### config.mk
export PLATFORM = ihp-sg13g2
export DESIGN_NAME = dram_ctrl
export DESIGN_NICKNAME = d
export VERILOG_FILES = /design/src/rtl/dram_ctrl.sv
export SDC_FILE = /design/constraint.sdc
export NUM_CORES = 1
export LEC_CHECK = 0
export ABC_AREA = 1
export ABC_CLOCK_PERIOD_IN_PS = 1200
export CORE_MARGIN = 25
export CORE_UTILIZATION = 30
export CTS_CLUSTER_DIAMETER = 40
export DETAILED_ROUTE_END_ITERATION = 10
export DONT_BUFFER_PORTS = 1
export PLACE_DENSITY = 0.42
export SYNTH_ARGS = -nofsm -noshare
export SYNTH_HDL_FRONTEND = slang
export SYNTH_SLANG_ARGS = --single-unit
export TNS_END_PERCENT = 30
### constraint.sdc
create_clock -name clk -period 1.2 [get_ports clk]
set_input_delay 0.24 -clock clk [delete_from_list [all_inputs] [get_ports clk]]
set_output_delay 0.24 -clock clk [all_outputs]
set_load 0.03 [all_outputs]
### src/rtl/dram_ctrl.sv
// Purpose: RAS/CAS/WE/MUX sequencer for the slot-3 main RAM (8x 64Kx1), with an 8-bit refresh row counter.
// Latency: strobes sampled into s_*, RAS falls 2 edges after a start condition; strobes inactive 2 edges after nmreq rises.
// Backpressure: none; the Z80 bus is sampled every clock and the cycle length follows nmreq.
//
// Ports:
//   clk, nreset                       master clock, async active-low reset
//   nmreq, nrd, nwr, nrfsh, nsltsl3   Z80 strobes and slot-3 select (active-low)
//   addr[15:0]                        Z80 address bus (row = [7:0], column = [15:8])
//   nras, ncas, nwe, mux              registered DRAM strobes / address-phase select
//   dram_addr[7:0]                    multiplexed DRAM address
//   ref_row[7:0]                      refresh row counter (all 256 rows)
module dram_ctrl #(
  parameter int TRP      = 2,  // precharge cycles, >= 1, <= 255
  parameter int TRAS_REF = 3   // minimum RAS-low cycles in refresh, >= 1, <= 255
) (
  input  logic        clk,
  input  logic        nreset,
  input  logic        nmreq,
  input  logic        nrd,
  input  logic        nwr,
  input  logic        nrfsh,
  input  logic        nsltsl3,
  input  logic [15:0] addr,
  output logic        nras,
  output logic        ncas,
  output logic        nwe,
  output logic        mux,
  output logic [7:0]  dram_addr,
  output logic [7:0]  ref_row
);

  localparam logic [2:0] ST_IDLE = 3'd0;
  localparam logic [2:0] ST_ROW  = 3'd1;
  localparam logic [2:0] ST_COL  = 3'd2;
  localparam logic [2:0] ST_CAS  = 3'd3;
  localparam logic [2:0] ST_REF  = 3'd4;
  localparam logic [2:0] ST_PRE  = 3'd5;

  logic [2:0]  state;
  logic [7:0]  cyc_cnt;  // RAS-low cycles in REF, elapsed cycles in PRE
  logic        s_nmreq, s_nrd, s_nwr, s_nrfsh, s_nsltsl3;
  logic [15:0] s_addr;

  // Refresh drives the internal row counter: the Z80 refresh address only spans 128 rows.
  always_comb begin
    dram_addr = s_addr[7:0];
    if (state == ST_REF)
      dram_addr = ref_row;
    else if (mux)
      dram_addr = s_addr[15:8];
  end

  always_ff @(posedge clk or negedge nreset) begin
    if (!nreset) begin
      s_nmreq   <= 1'b1;
      s_nrd     <= 1'b1;
      s_nwr     <= 1'b1;
      s_nrfsh   <= 1'b1;
      s_nsltsl3 <= 1'b1;
      s_addr    <= 16'h0000;
      state     <= ST_IDLE;
      cyc_cnt   <= 8'd0;
      nras      <= 1'b1;
      ncas      <= 1'b1;
      nwe       <= 1'b1;
      mux       <= 1'b0;
      ref_row   <= 8'd0;
    end else begin
      s_nmreq   <= nmreq;
      s_nrd     <= nrd;
      s_nwr     <= nwr;
      s_nrfsh   <= nrfsh;
      s_nsltsl3 <= nsltsl3;
      s_addr    <= addr;

      case (state)
        ST_IDLE: begin
          // Refresh wins over a slot-3 access; the cycle type is locked in here.
          if (!s_nmreq && !s_nrfsh) begin
            state   <= ST_REF;
            nras    <= 1'b0;
            ncas    <= 1'b1;
            mux     <= 1'b0;
            cyc_cnt <= 8'd1;
          end else if (!s_nmreq && !s_nsltsl3) begin
            state <= ST_ROW;
            nras  <= 1'b0;
            mux   <= 1'b0;
          end
        end

        ST_ROW: begin
          state <= ST_COL;
          mux   <= 1'b1;
        end

        ST_COL: begin
          if (s_nmreq) begin
            state   <= ST_PRE;
            nras    <= 1'b1;
            ncas    <= 1'b1;
            nwe     <= 1'b1;
            mux     <= 1'b0;
            cyc_cnt <= 8'd1;
          end else if (!s_nrd || !s_nwr) begin
            // Early write: WE settles together with CAS. RD+WR both low is taken as a write.
            state <= ST_CAS;
            ncas  <= 1'b0;
            nwe   <= s_nwr;
          end
        end

        ST_CAS: begin
          if (s_nmreq) begin
            state   <= ST_PRE;
            nras    <= 1'b1;
            ncas    <= 1'b1;
            nwe     <= 1'b1;
            mux     <= 1'b0;
            cyc_cnt <= 8'd1;
          end
        end

        ST_REF: begin
          if (cyc_cnt >= 8'(TRAS_REF) && s_nmreq) begin
            state   <= ST_PRE;
            nras    <= 1'b1;
            ncas    <= 1'b1;
            nwe     <= 1'b1;
            mux     <= 1'b0;
            cyc_cnt <= 8'd1;
            ref_row <= ref_row + 8'd1;
          end else if (cyc_cnt < 8'(TRAS_REF)) begin
            cyc_cnt <= cyc_cnt + 8'd1;
          end
        end

        ST_PRE: begin
          if (cyc_cnt >= 8'(TRP))
            state <= ST_IDLE;
          else
            cyc_cnt <= cyc_cnt + 8'd1;
        end

        default: begin
          state <= ST_IDLE;
          nras  <= 1'b1;
          ncas  <= 1'b1;
          nwe   <= 1'b1;
          mux   <= 1'b0;
        end
      endcase
    end
  end

endmodule

### ihp-sg13g2_excerpts/config.mk
# Some lines of ihp-sg13g2/config.mk
# A value set with ?= is a default, which the design's own settings replace.
export DONT_USE_CELLS += \
sg13g2_lgcp_1 \
sg13g2_sighold \
sg13g2_slgcp_1 \
sg13g2_dfrbp_2
export IO_PLACER_V ?= Metal2
export IO_PLACER_H ?= Metal3
export MIN_ROUTING_LAYER    ?= Metal2
export MAX_ROUTING_LAYER    ?= Metal5
### ihp-sg13g2_excerpts/tech.lef
# Some lines of ihp-sg13g2/lef/sg13g2_tech.lef
LAYER Metal2
  TYPE ROUTING ;
  DIRECTION VERTICAL ;
  PITCH 0.48 ;
  WIDTH 0.20 ;
END Metal2
LAYER Metal3
  TYPE ROUTING ;
  DIRECTION HORIZONTAL ;
  PITCH 0.42 ;
  WIDTH 0.20 ;
END Metal3
LAYER Metal4
  TYPE ROUTING ;
  DIRECTION VERTICAL ;
  PITCH 0.48 ;
  WIDTH 0.20 ;
END Metal4
LAYER Metal5
  TYPE ROUTING ;
  DIRECTION HORIZONTAL ;
  PITCH 0.42 ;
  WIDTH 0.20 ;
END Metal5
# Some lines of ihp-sg13g2/lef/sg13g2_stdcell.lef
SITE CoreSite
  CLASS CORE ;
  SIZE 0.48 BY 3.78 ;
END CoreSite
### ihp-sg13g2_excerpts/setRC.tcl
# Some lines of ihp-sg13g2/setRC.tcl
# kohm/um and pF/um, for estimates until the routed wires are extracted.
set_layer_rc -layer Metal2 -resistance 2.53519E-03 -capacitance 1.69121E-04
set_layer_rc -layer Metal3 -resistance 1.54329E-03 -capacitance 1.82832E-04
set_layer_rc -layer Metal4 -resistance 6.31424E-04 -capacitance 1.66454E-04
set_layer_rc -layer Metal5 -resistance 6.84051E-04 -capacitance 8.57431E-05
set_wire_rc -signal -resistance 2.07259E-03 -capacitance 1.73072E-04
set_wire_rc -clock -resistance 2.48603E-03 -capacitance 1.44812E-04
### ihp-sg13g2_excerpts/cells.lib
/* An excerpt, not the whole library; the values are those that the flow read. Cells: for some kinds
   of gate, the type with the most instances after synthesis of run 1. Some cells of the worst setup
   path after synthesis of run 1 are included. Delay tables are given for some arcs of that path,
   cut to the rows and columns near its slews and loads. Where several tables fit an arc's edges,
   the slowest sets its delay; tables that set no delay on this path are left out. The other tables
   are samples, cut to their first index points. Other cells, attributes and tables are omitted. */
/* ihp-sg13g2/lib/sg13g2_stdcell_typ_1p20V_25C.lib */
library (sg13g2_stdcell_typ_1p20V_25C) {
  delay_model : table_lookup;
  capacitive_load_unit (1,pf);
  leakage_power_unit : "1pW";
  time_unit : "1ns";
  voltage_unit : "1V";
  nom_temperature : 25;
  nom_voltage : 1.2;
  operating_conditions (sg13g2_stdcell_typ_1p20V_25C) {
    process : 1;
    temperature : 25;
    voltage : 1.2;
  }
  power_lut_template (POWER_7x7ds1) {
    variable_1 : input_transition_time;
    variable_2 : total_output_net_capacitance;
  }
  lu_table_template (TIMING_DELAY_7x7ds1) {
    variable_1 : input_net_transition;
    variable_2 : total_output_net_capacitance;
  }
  power_lut_template (passive_POWER_7x1ds1) {
    variable_1 : input_transition_time;
  }
  cell (sg13g2_a21oi_1) {
    area : 9.072;
    pin (Y) {
      direction : "output";
      function : "!((A1*A2)+B1)";
      timing () {
        related_pin : "A1";
        timing_sense : negative_unate;
        timing_type : combinational;
        cell_rise (TIMING_DELAY_7x7ds1) {
          index_1 ("0.0186, 0.0966");
          index_2 ("0.001, 0.0234, 0.039");
          values ( \
            "0.0469102, 0.178703, 0.268736", \
            "0.0726478, 0.211162, 0.301619" \
          );
        }
      }
    }
    pin (A1) {
      direction : "input";
      capacitance : 0.00301392;
    }
    pin (A2) {
      direction : "input";
      capacitance : 0.00304949;
    }
    pin (B1) {
      direction : "input";
      capacitance : 0.00287829;
    }
  }
  cell (sg13g2_buf_1) {
    area : 7.2576;
    pin (X) {
      direction : "output";
      function : "A";
      timing () {
        related_pin : "A";
        timing_sense : positive_unate;
        timing_type : combinational;
        cell_fall (TIMING_DELAY_7x7ds1) {
          index_1 ("0.0186, 0.0966");
          index_2 ("0.0234, 0.039, 0.0648");
          values ( \
            "0.107891, 0.142774, 0.200168", \
            "0.142136, 0.177085, 0.234525" \
          );
        }
      }
    }
    pin (A) {
      direction : "input";
      capacitance : 0.00226339;
    }
  }
  cell (sg13g2_dfrbpq_1) {
    area : 48.9888;
    cell_leakage_power : 510.516;
    pin (Q) {
      direction : "output";
      function : "IQ";
    }
    pin (CLK) {
      direction : "input";
      capacitance : 0.00276968;
      internal_power () {
        rise_power (passive_POWER_7x1ds1) {
          index_1 ("0.0186, 0.0966, 0.174");
          values ( \
            "0.0110468, 0.0106605, 0.0106869" \
          );
        }
      }
    }
    pin (D) {
      direction : "input";
      capacitance : 0.00141962;
    }
    pin (RESET_B) {
      direction : "input";
      capacitance : 0.00508666;
    }
    ff (IQ,IQN) {
      clear : "RESET_B'";
      clocked_on : "CLK";
      next_state : "D";
    }
  }
  cell (sg13g2_inv_1) {
    area : 5.4432;
    cell_leakage_power : 63.0032;
    pin (Y) {
      direction : "output";
      function : "!(A)";
      timing () {
        related_pin : "A";
        timing_sense : negative_unate;
        timing_type : combinational;
        cell_fall (TIMING_DELAY_7x7ds1) {
          index_1 ("0.0966, 0.174, 0.3294");
          index_2 ("0.001, 0.0234");
          values ( \
            "0.0396842, 0.11785", \
            "0.0504068, 0.151895", \
            "0.0639681, 0.20284" \
          );
        }
      }
    }
    pin (A) {
      direction : "input";
      capacitance : 0.00286745;
    }
  }
  cell (sg13g2_nand2_1) {
    area : 7.2576;
    cell_leakage_power : 81.2456;
    pin (Y) {
      direction : "output";
      function : "!(A*B)";
      internal_power () {
        related_pin : "B";
        rise_power (POWER_7x7ds1) {
          index_1 ("0.0186, 0.0966");
          index_2 ("0.001, 0.0234, 0.039");
          values ( \
            "0.00191815, 0.00206323, 0.00203896", \
            "0.00176814, 0.00192937, 0.00193448" \
          );
        }
      }
    }
    pin (A) {
      direction : "input";
      capacitance : 0.00288593;
    }
    pin (B) {
      direction : "input";
      capacitance : 0.00297812;
    }
  }
  cell (sg13g2_nand2b_1) {
    area : 9.072;
    pin (Y) {
      direction : "output";
      function : "!(!A_N*B)";
      timing () {
        related_pin : "B";
        timing_sense : negative_unate;
        timing_type : combinational;
        cell_rise (TIMING_DELAY_7x7ds1) {
          index_1 ("0.0966, 0.174");
          index_2 ("0.001, 0.0234");
          values ( \
            "0.0523392, 0.133828", \
            "0.0661732, 0.168479" \
          );
        }
      }
    }
    pin (A_N) {
      direction : "input";
      capacitance : 0.00224218;
    }
    pin (B) {
      direction : "input";
      capacitance : 0.00302537;
    }
  }
  cell (sg13g2_o21ai_1) {
    area : 9.072;
    pin (Y) {
      direction : "output";
      function : "!((A1+A2)*B1)";
      timing () {
        related_pin : "B1";
        timing_sense : negative_unate;
        timing_type : combinational;
        when : "(!A1 * A2)";
        cell_fall (TIMING_DELAY_7x7ds1) {
          index_1 ("0.0186, 0.0966");
          index_2 ("0.001, 0.0234");
          values ( \
            "0.0305325, 0.125421", \
            "0.0513187, 0.164905" \
          );
        }
      }
    }
    pin (A1) {
      direction : "input";
      capacitance : 0.00337155;
    }
    pin (A2) {
      direction : "input";
      capacitance : 0.0033406;
    }
    pin (B1) {
      direction : "input";
      capacitance : 0.00320963;
    }
  }
}
* After elaboration in Yosys (flattened, before gate mapping)
Index checks and enable logic that the tools add are counted.
** Storage, ports and cells
- Input bits :: 23
- Logic and storage cells :: 87
- Flip-flop bits (word level) :: 44
** Operators by class
- Add/sub/neg operators :: 2
- Bitwise logic cells :: 3
- Reductions and logical operators :: 21
- Eq/ne operators :: 14
- $lt $le $gt $ge :: 3
- Muxes and demuxes :: 31
** Operator list (number)
- $mux 8 :: 7
- $pmux 8 s4 :: 1
- $mux 3 :: 7
- $pmux 3 s6 :: 1
- $add 8x1->8 const B :: 2
- $ge 8x2->1 const B :: 2
- $reduce_and 5->1 :: 3
- $reduce_and 4->1 :: 3
- $mux 1 :: 11
- $pmux 1 s5 :: 2
- $lt 8x2->1 const B :: 1
- $ne 2x2->1 const B :: 4
- $pmux 1 s4 :: 2
- $eq 3x2->1 const B :: 2
- $eq 3x3->1 const B :: 2
- $ne 3x3->1 const B :: 2
- $logic_not 1->1 :: 5
- $ne 2x1->1 const B :: 2
- $reduce_bool 4->1 :: 1
- $reduce_or 2->1 :: 2
- $eq 3x1->1 const B :: 1
- $logic_and 1x1->1 :: 3
- $logic_not 3->1 :: 1
- $ne 3x1->1 const B :: 1
- 4 further kinds :: 6

* Depth between registers and ports, before layout
Gate-level depths: netlist of run 1.
- Word-level depth :: 5
- Mapped depth :: 10
- Mapped depth without buffers :: 10

* Worst setup path before layout of run 1
OpenSTA, ideal clock, no wires.
- Path type :: reg2out
- From :: register mux
- To :: output port dram_addr[2]
- Required time :: 0.960 ns
- Stages on the path, launching flop included :: 6
- Path buffers :: 1
- Arrival time :: 0.856 ns
- Path slack :: 0.104 ns
- Path through :: dfrbpq_1 inv_1 buf_1 nand2b_1 o21ai_1 a21oi_1
** On the way
- Longest elaborated chain between the ends :: 2
** Ends and longest elaborated chain
- from (decl) :: RTL line 27 : output logic mux,
- from (signal assigned) :: RTL line 66 : mux <= 1'b0;
- from (signal assigned) :: RTL line 83 : mux <= 1'b0;
- from (signal assigned) :: RTL line 88 : mux <= 1'b0;
- $mux 8 :: RTL line 49 : else if (mux)
- $mux 8 :: RTL line 47 : if (state == ST_REF)
- to (decl) :: RTL line 28 : output logic [7:0] dram_addr,
Every way passes these cells.

* Final worst setup path of run 1
- From :: register state[1]
- To :: output port dram_addr[2]
** On the way
- Longest elaborated chain between the ends :: 2
** Ends and longest elaborated chain
- from (decl) :: RTL line 39 : logic [2:0] state;
- from (signal assigned) :: RTL line 61 : state <= ST_IDLE;
- from (signal assigned) :: RTL line 80 : state <= ST_REF;
- from (signal assigned) :: RTL line 86 : state <= ST_ROW;
- $eq 3x3->1 :: RTL line 47
- $mux 8 :: RTL line 47
Every way passes these cells.

* Use of the excerpt's cells after synthesis of run 1
** Instances and area
- dfrbpq_1 :: number 44, area 2155.5 um^2
- nand2_1 :: number 27, area 196.0 um^2
- inv_1 :: number 23, area 125.2 um^2
- a21oi_1 :: number 14, area 127.0 um^2
- o21ai_1 :: number 11, area 99.8 um^2
- nand2b_1 :: number 8, area 72.6 um^2
- buf_1 :: number 2, area 14.5 um^2
- other types (14) :: number 71, area 680.4 um^2
- total :: number 200, area 3470.9 um^2

* Cell delays on the worst setup path before layout of run 1
OpenSTA, ideal clock, no wires.
** Launch
- Path type :: reg2out
- Clock arrival at the launching flip-flop :: 0.0000 ns
** Arc by arc
- dfrbpq_1 :: pins CLK -> Q, edge in and out rise -> rise, input slew 0.0000 ns, fanout 7, output load 0.0491 pF, cell delay 0.2839 ns
- inv_1 :: pins A -> Y, edge in and out rise -> fall, input slew 0.2060 ns, fanout 3, output load 0.0080 pF, cell delay 0.0876 ns
- buf_1 :: pins A -> X, edge in and out fall -> fall, input slew 0.0636 ns, fanout 10, output load 0.0312 pF, cell delay 0.1451 ns
- nand2b_1 :: pins B -> Y, edge in and out fall -> rise, input slew 0.1032 ns, fanout 1, output load 0.0033 pF, cell delay 0.0621 ns
- o21ai_1 :: pins B1 -> Y, edge in and out rise -> fall, input slew 0.0450 ns, fanout 1, output load 0.0030 pF, cell delay 0.0468 ns
- a21oi_1 :: pins A1 -> Y, edge in and out fall -> rise, input slew 0.0521 ns, fanout 1, output load 0.0300 pF, cell delay 0.2308 ns
** At the end point
- Arrival time :: 0.8562 ns
- Required time :: 0.9600 ns
- Path slack :: 0.1038 ns

==> impl_metrics.json, run 1 <==
{
  "status": "complete, no violations",
  "worst_pin_slew_ps": 216,
  "die_h_um": 158,
  "fin_util": 0.381,
  "cts_tree": "built",
  "power_density_mw_per_mm2": 1130,
  "firstDrtPassIters": 4,
  "syn_avg_cell_area_um2": 17.4,
  "hp-class": "in2reg",
  "dieArea_mm2": 0.0248,
  "fin_area_mm2": 0.00431,
  "wirelength_um": 6360,
  "track_usage": 0.0367,
  "grt_pass1_wl_um": 9530,
  "yosys.cell_count.top_type": "dfrbpq_1",
  "grt_max_degree": 45,
  "htree_levels": 3,
  "routedWlPerCell_um": 25.1,
  "drive_gt1_frac": 0.237,
  "wl_metal4_um": 26,
  "place_area_mm2": 0.00372,
  "drt-metal2-wl_um": 3570,
  "criticalPathCategory": "reg2out",
  "antenna_found_initial": 0,
  "timing.fmax_ghz": 0.846,
  "period_share": 0.985,
  "place_congestion": 0.480,
  "io_pins": 43,
  "num_rows": 28,
  "start_util": 0.306,
  "synth_cell_types": 21,
  "finalSetupViolCount": 0,
  "synth_area_mm2": 0.00347,
  "yosysWarnings": 1,
  "finalHoldViolCount": 0,
  "dp_hpwl_um": 4760,
  "start_kind": "flip-flop",
  "drtIter0Drc": 33,
  "diodes": 0,
  "coreArea_mm2": 0.0113,
  "cp-end-kind": "output port",
  "finalMaxSlewViolations": 0,
  "cap_violations": 0,
  "max-slew-margin-rel": 0.914,
  "fin_skew_ps": 8.51,
  "post-route-min-period_ps": 1180,
  "die_w_um": 158,
  "total_power_mw": 4.88,
  "rsz0062_at_grt": "yes",
  "clk_pin_slew_ps": 50,
  "syn_inst": 200,
  "dr_total_vias": 1363,
  "portBuffers": 0,
  "ir_drop_v": 0.00725,
  "rrSetupSlack_ps": 30,
  "clkSinkCount": 44,
  "ant_nets": 0,
  "p_leak_nw": 462,
  "drv_fanout": 0,
  "worstSkewPairLatency_ps": 230,
  "path_max_fanout": 3,
  "cp_data_arrival_time_ps": 940,
  "num_tap_cells": 0,
  "synthTopCellsByCount": "dfrbpq_1 (44), nand2_1 (27), inv_1 (23)",
  "nNetsFinal": 274,
  "crit_required_ps": 960,
  "syn_nets": 223,
  "synth_seq_cells": 44,
  "grt_pass1_vias": 1402,
  "yosysSeqAreaShare": 0.621,
  "clockBufferDepth": 2,
  "ys.flop_type": "dfrbpq_1",
  "fill_cells": 722,
  "netlist.top_cell.by_area": "dfrbpq_1",
  "synthToLayoutAreaGrowth_pct": 24.3,
  "metal3_length_um": 2760,
  "gr-total-overflow": 0,
  "yosys-top-cells-area": "dfrbpq_1 (62%), nand2_1 (5.6%), nor2_1 (4.6%)",
  "synth_top_area_share": 0.621,
  "fin_hold_ws_ps": 49.5,
  "drc": 0,
  "cts_buffers": 9,
  "clockRootBuffer": "buf_4",
  "viasPerCell": 5.39
}
[worst max-delay path: stages, from the launching register on]
cell and delay [ps]:
dfrbpq_2 200, nor2_2 70, nand2_2 110, buf_2 110, nor2_2 70, a21oi_2 50
buf_8 100
[layout by cell type (no fill, tap or decap)]
cell type	Yosys	final
nor2_2	3	11
buf_2	0	3
inv_1	23	26
xnor2_1	5	5
inv_2	3	4
buf_1	2	12
nor2b_2	3	4
a21oi_2	0	7
dfrbpq_2	0	3
and2_1	1	1
buf_8	0	10
nor2b_1	11	10
inv_4	1	1
nand2b_1	8	8
dlygate4sd3_1	0	16
xor2_1	2	2
nor3_2	2	2
a22oi_1	1	1
buf_4	0	10
o21ai_1	11	11
nor2_1	22	14
nand2_1	27	27
nor3_1	1	1
nand3_1	11	11
nand2_2	5	5
dfrbpq_1	44	41
a21oi_1	14	7
[state kept, by name, summed over array words and instances, names as in the netlist]
| name | cells |
|---|---|
| cyc_cnt | 8 |
| s_nmreq | 1 |
| s_addr | 16 |
| s_nsltsl3 | 1 |
| s_nrd | 1 |
| s_nrfsh | 1 |
| state | 3 |
| nwe | 1 |
| nras | 1 |
| ncas | 1 |
| ref_row | 8 |
| s_nwr | 1 |
| mux | 1 |
[cell families (layout without fill, tap and decap cells)]
| logic type | Yosys count | count (layout) | synth area share |
|---|---|---|---|
| and+or+nand+nor | 94 | 94 | 0.232 |
| buffers and inverters | 29 | 82 | 0.0497 |
| xor gates and xnor gates | 7 | 7 | 0.0293 |
| DFF | 44 | 44 | 0.621 |
| AOI/OAI and AO/OA | 26 | 26 | 0.0685 |
[through the flow]
| step | setup WS (ps) | std cells | TNS (ps) |
|---|---|---|---|
| global placement | 81.8 | 217 | 0 |
| floorplan | 104 | 200 | 0 |
| global route | -79.5 | 253 | -598 |
| detailed placement | 82.9 | 217 | 0 |
| CTS | -12.7 | 233 | -58.5 |
| finish | 17.8 | 253 | 0 |
[what timing repair did]
action / 4_1_cts / 5_1_grt
resized for setup: 13 / 16
endpoints found under the setup margin: 8 / 19
hold endpoints to repair: 0 / 16
pin swaps: 2 / 1
hold buffers: 0 / 16
setup buffers: 3 / 4
cloned: 0 / 0
[routing by layer]
metal | part of all wire | vias to the layer above | global-route usage
Metal1 | - | 767 | -
Metal4 | 0.0041 | 0 | 0
Metal5 | 0 | - | 0
Metal2 | 0.56 | 588 | 0.0893
Metal3 | 0.43 | 8 | 0.0606
[where the power goes]
group	switching (mW)	internal, mW
combinational	1.07	0.877
clock	0.331	0.286
sequential	0.0869	2.23
total	1.49	3.39
[worst paths after layout]
check                                     to       start  cells after the start
worst max-delay path            dram_addr[2]    state[1]                      6
worst min-delay path                   s_nrd         nrd                      1
worst max register to register    ref_row[7]    state[1]                      9
worst min register to register    cyc_cnt[2]  cyc_cnt[2]                      1
max in group asynchronous          s_addr[3]      nreset                      0
min in group asynchronous         ref_row[3]      nreset                      0
[layout make-up]
type	instances	area, um2	area share
Clock buffer	9	131	0.0303
Clock inverter	4	21.8	0.00505
Inverter	27	160	0.0370
Multi-Input combinational cell	127	1210	0.281
Sequential cell	44	2160	0.501
Timing Repair Buffer	42	626	0.145
Note: power is estimated with default switching activity, not from simulation.
==> inputs of run 2 (changes only) <==
- CTS_BUF_LIST: default -> sg13g2_buf_4 sg13g2_buf_8 sg13g2_buf_16
- SKIP_LAST_GASP: default -> 1
- SLEW_MARGIN: default -> 20
==> run 2 against run 1 <==
Net effect: worst setup slack improved by 1.4 ps; first-iteration DRC count fell by 18%; sequential power barely moved; clock skew rose by 1.4 ps; highest routed layer unchanged.
==> impl_metrics.json, run 2 (same netlist as run 1, synthesis figures left out) <==
{
  "status": "complete, no violations",
  "max-slew-margin-rel": 0.914,
  "clockRootBuffer": "buf_4",
  "worst_pin_slew_ps": 216,
  "largestRegisters": "s_addr (16), cyc_cnt (8), ref_row (8)",
  "rsz0062_at_grt": "yes",
  "finalSetupViolCount": 0,
  "cap_violations": 0,
  "layout_common_cells": "dfrbpq_1 (41), nand2_1 (27), inv_1 (26), dlygate4sd3_1 (16), nor2_1 (15)",
  "pwr-share-seq": 0.475,
  "dp_hpwl_um": 4760,
  "firstDrtPassIters": 4,
  "clk_pin_slew_ps": 50,
  "registers.top_by_ff_count": "s_addr",
  "crit_required_ps": 960,
  "cts_tree": "built",
  "timing.fmax_ghz": 0.847,
  "dp.cells": 217,
  "drtIter0Drc": 27,
  "drc": 0,
  "pwr-share-comb": 0.398,
  "fin_cells": 255,
  "die_w_um": 158,
  "cp_data_arrival_time_ps": 940,
  "routedWlPerCell_um": 24.9,
  "start_util": 0.306,
  "grt_pass1_vias": 1402,
  "worstSkewPairLatency_ps": 230,
  "clkPwrFrac": 0.127,
  "fin_area_mm2": 0.00433,
  "period_share": 0.984,
  "p_leak_nw": 462,
  "ir_drop_v": 0.00719,
  "grt_max_degree": 45,
  "track_usage": 0.0367,
  "drv_fanout": 0,
  "viasPerCell": 5.32,
  "ant_nets": 0,
  "worst_slack_ps": 19.3,
  "p_int_mw": 3.38,
  "post-route-min-period_ps": 1180,
  "finalMaxSlewViolations": 0,
  "crit_end": "dram_addr[2]",
  "clockBufferDepth": 2,
  "finalSetupTns_ps": 0,
  "path_max_fanout": 3,
  "post-place-ws_ps": 82.9,
  "criticalPathCategory": "reg2out",
  "diodes": 0,
  "dieArea_mm2": 0.0248,
  "rrSetupSlack_ps": 50,
  "finalHoldViolCount": 0,
  "gr-total-overflow": 0,
  "portBuffers": 0,
  "cts_buffers": 9,
  "p_sw_mw": 1.49,
  "io_pins": 43,
  "wirelength_um": 6340,
  "startpoint": "state[1]",
  "dr_total_vias": 1357,
  "fin_skew_ps": 9.94,
  "coreArea_mm2": 0.0113,
  "netSwitchingFraction": 0.306,
  "rr_worst_depth": 10,
  "num_tap_cells": 0,
  "fill_cells": 718,
  "die_h_um": 158,
  "mostFrequentLayoutCell": "dfrbpq_1",
  "start_kind": "flip-flop",
  "drive_gt1_frac": 0.227,
  "place_congestion": 0.480,
  "cp-end-kind": "output port",
  "r2r_end": "ncas",
  "synthToLayoutAreaGrowth_pct": 24.6,
  "reg2reg_from": "state[1]",
  "fin_util": 0.382,
  "place_area_mm2": 0.00372,
  "grt_pass1_wl_um": 9530,
  "htree_levels": 3,
  "antenna_found_initial": 0,
  "power_density_mw_per_mm2": 1130,
  "hp-class": "in2reg",
  "largest_reg_flops": 16,
  "num_rows": 28,
  "nNetsFinal": 276,
  "clkSinkCount": 44
}
-- run 2: cell types whose count changed in the layout (fill, tap and decap cells not counted), sizes merged --
cell / previous run / this run
buf: 35 / 37
-- run 2: power by group through the flow --
stage          Sequential [mW]  Clock (mW)  Combinational [mW]
2_1_floorplan             2.38           0               0.928
3_3_place_gp              2.33           0                1.67
3_5_place_dp              2.34           0                1.67
4_1_cts                   2.32       0.642                1.80
5_1_grt                   2.33       0.703                2.12
6_report                  2.31       0.619                1.94
-- run 2: layout make-up --
cell class,instances,area [um2],share of cell area
Clock buffer,9,131,0.0302
Clock inverter,4,21.8,0.00503
Inverter,27,160,0.0369
Multi-Input combinational cell,127,1210,0.279
Sequential cell,44,2160,0.500
Timing Repair Buffer,44,646,0.149
-- run 2: worst min-delay path by stage --
stage / from / endpoint / slack (ps) / depth (start not counted)
floorplan: cyc_cnt[2] / cyc_cnt[2] / 260 / 1
global placement: cyc_cnt[5] / cyc_cnt[5] / 270 / 1
detailed placement: cyc_cnt[2] / cyc_cnt[2] / 270 / 1
CTS: addr[14] / s_addr[14] / 20 / 0
global route: nrd / s_nrd / 10 / 1
finish: nrd / s_nrd / 50 / 1
-- run 2: metal layers --
| metal | wire length, um | GRT usage | vias to the layer above |
|---|---|---|---|
| Metal2 | 3570 | 0.0893 | 578 |
| Metal1 | - | - | 771 |
| Metal4 | 21 | 0 | 0 |
| Metal5 | 0 | 0 | - |
| Metal3 | 2750 | 0.0606 | 8 |
-- run 2: stage by stage --
step	power, mW	hold slack, ps
final	4.87	47.2
after global routing	5.15	13.0
after CTS	4.77	17.8
after detailed placement	4.01	269
after global placement	4.01	265
after floorplan	3.30	257
-- run 2: critical path, stage by stage, from the launching register on --
cell	delay (ps)
dfrbpq_2	200
nor2_2	70
nand2_2	100
buf_2	110
nor2_2	70
a21oi_2	50
buf_8	100
-- run 2: what timing repair did --
action,4_1_cts,5_1_grt
pin swaps,2,1
hold buffers,0,16
setup buffers,3,6
setup endpoints to repair,8,23
gates resized for setup,12,14
endpoints found under the hold margin,0,16
==> inputs of run 3 (changes only) <==
- ABC_AREA: 1 -> default
==> run 3 against run 2 <==
Net effect: the flow now finishes with violations (setup timing); non-clock buffer count up 10; sequential cell count stayed put; combinational power shrank 6%; worst hold slack worse by 15 ps; clock-buffer cell count stayed put; wire length up 12%.
==> impl_metrics.json, run 3 <==
{
  "fin_skew_ps": 6.80,
  "cts_tree": "built",
  "reg2reg_from": "state[2]",
  "rrSetupSlack_ps": 50,
  "finalSetupTns_ps": -56.1,
  "largestRegisters": "s_addr (16), cyc_cnt (8), ref_row (8)",
  "cp-end-kind": "output port",
  "worstSkewPairLatency_ps": 230,
  "nNetsFinal": 276,
  "r2r_end": "state[0]",
  "fill_cells": 752,
  "finalSetupViolCount": 5,
  "wl_metal4_um": 4,
  "cts_buffers": 9,
  "clkSinkCount": 44,
  "firstDrtPassIters": 4,
  "synthToLayoutAreaGrowth_pct": 17.2,
  "grt_pass1_vias": 1632,
  "io_pins": 43,
  "grt_pass1_wl_um": 10800,
  "worst_slack_ps": -14.4,
  "power_density_mw_per_mm2": 1130,
  "num_rows": 28,
  "total_power_mw": 4.84,
  "dieArea_mm2": 0.0258,
  "finalHoldViolCount": 0,
  "die_w_um": 160,
  "fin_util": 0.369,
  "synthTopCellsByCount": "dfrbpq_1 (44), a21oi_1 (19), nand2_1 (19)",
  "post-route-min-period_ps": 1210,
  "coreArea_mm2": 0.0116,
  "die_h_um": 160,
  "period_share": 1.01,
  "start_kind": "flip-flop",
  "viasPerCell": 5.82,
  "p_leak_nw": 477,
  "place_congestion": 0.533,
  "num_tap_cells": 0,
  "syn_avg_cell_area_um2": 18.7,
  "hp-class": "in2reg",
  "syn_inst": 196,
  "clockRootBuffer": "buf_4",
  "rsz0062_at_grt": "yes",
  "dp_hpwl_um": 5290,
  "synth_area_mm2": 0.00366,
  "layout_common_cells": "dfrbpq_1 (40), buf_1 (27), inv_1 (18), a21oi_1 (17)",
  "violations": "setup timing",
  "htree_levels": 3,
  "wirelength_um": 7080,
  "metal3_length_um": 3380,
  "path_max_fanout": 8,
  "clockBufferDepth": 2,
  "worst_pin_slew_ps": 236,
  "ys.flop_type": "dfrbpq_1",
  "synth_top_area_share": 0.589,
  "finalMaxSlewViolations": 0,
  "antenna_found_initial": 0,
  "grt_max_degree": 45,
  "yosysSeqAreaShare": 0.589,
  "drive_gt1_frac": 0.196,
  "yosys-top-cells-area": "dfrbpq_1 (59%), a21oi_1 (4.7%), and2_1 (4.2%)",
  "ant_nets": 0,
  "crit_required_ps": 960,
  "cp_data_arrival_time_ps": 970,
  "synth_seq_cells": 44,
  "cap_violations": 0,
  "yosys.cell_count.top_type": "dfrbpq_1",
  "portBuffers": 0,
  "hp-start": "addr[10]",
  "diodes": 0,
  "rr_worst_depth": 7,
  "syn_nets": 219,
  "drt-metal2-wl_um": 3700,
  "status": "finished with violations",
  "registers.top_by_ff_count": "s_addr",
  "gr-total-overflow": 0,
  "yosysWarnings": 1,
  "whs_endpoint": "s_addr[10]",
  "drc": 0,
  "timing.fmax_ghz": 0.823,
  "track_usage": 0.0384,
  "largest_reg_flops": 16,
  "netlist.top_cell.by_area": "dfrbpq_1",
  "start_util": 0.315,
  "min_path_cells": 0,
  "dr_total_vias": 1485,
  "routedWlPerCell_um": 27.8,
  "drtIter0Drc": 97,
  "clk_pin_slew_ps": 50,
  "criticalPathCategory": "reg2out",
  "ir_drop_v": 0.00868,
  "drv_fanout": 0,
  "synth_cell_types": 29,
  "mostFrequentLayoutCell": "dfrbpq_1",
  "max-slew-margin-rel": 0.906
}
run 3: critical path, cell delays in order (launching register included):
cell and delay (ps):
dfrbpq_2 200, nor2_2 70, and2_2 140, buf_8 90, nand2_2 50, o21ai_1 50, buf_2 130
run 3: cell type report:
cell class / count / area, um2 / area share
sequential: 44 / 2160 / 0.504
clock buffer: 9 / 131 / 0.0304
clock inverter: 4 / 21.8 / 0.00507
inverter: 14 / 76.2 / 0.0178
timing repair buffer: 54 / 552 / 0.129
multi-input combinational: 130 / 1350 / 0.314
run 3: how the worst max path moves through the flow:
stage	depth (start not counted)	end	from
2_1_floorplan	5	dram_addr[0]	state[2]
3_3_place_gp	5	state[0]	state[1]
3_5_place_dp	5	state[0]	state[1]
4_1_cts	6	dram_addr[6]	state[0]
5_1_grt	6	dram_addr[7]	state[0]
6_report	6	dram_addr[6]	state[0]
run 3: timing repair:
action	4_1_cts	5_1_grt
setup buffers	8	6
setup endpoints to repair	8	17
resized for setup	20	7
hold buffers	0	5
hold endpoints to repair	0	5
pin swaps	2	10
run 3: metal layers:
metal,track usage,vias to the layer above,part of all wire
Metal1,-,814,-
Metal2,0.0869,669,0.52
Metal3,0.0682,2,0.48
Metal4,0,0,0.00056
Metal5,0,-,0
run 3: report_power, final:
group | switching, mW | total, mW | internal, mW
Clock | 0.326 | 0.612 | 0.285
Sequential | 0.106 | 2.40 | 2.30
Combinational | 1.01 | 1.82 | 0.817
run 3: cell families (layout without fill, tap and decap cells):
family	count (synthesis)	after routing	share of synthesized area
flip-flops	44	44	0.589
buffers and inverters	22	81	0.0545
AO/OA/AOI/OAI	44	44	0.117
multiplexers	3	3	0.0154
XOR/XNOR	8	8	0.0317
AND/OR/NAND/NOR	75	75	0.193
run 3: per-stage QoR:
step                      worst slack (ps)  instance area (um2)  hold slack (ps)  std cells
final                                -14.4                 4290             32.7        255
after global routing                 -95.9                 4290           0.0257        255
after CTS                            -36.9                 4140             15.6        244
after detailed placement              15.9                 3860              273        223
after global placement                24.6                 3860              273        223
after floorplan                       46.8                 3660              264        196
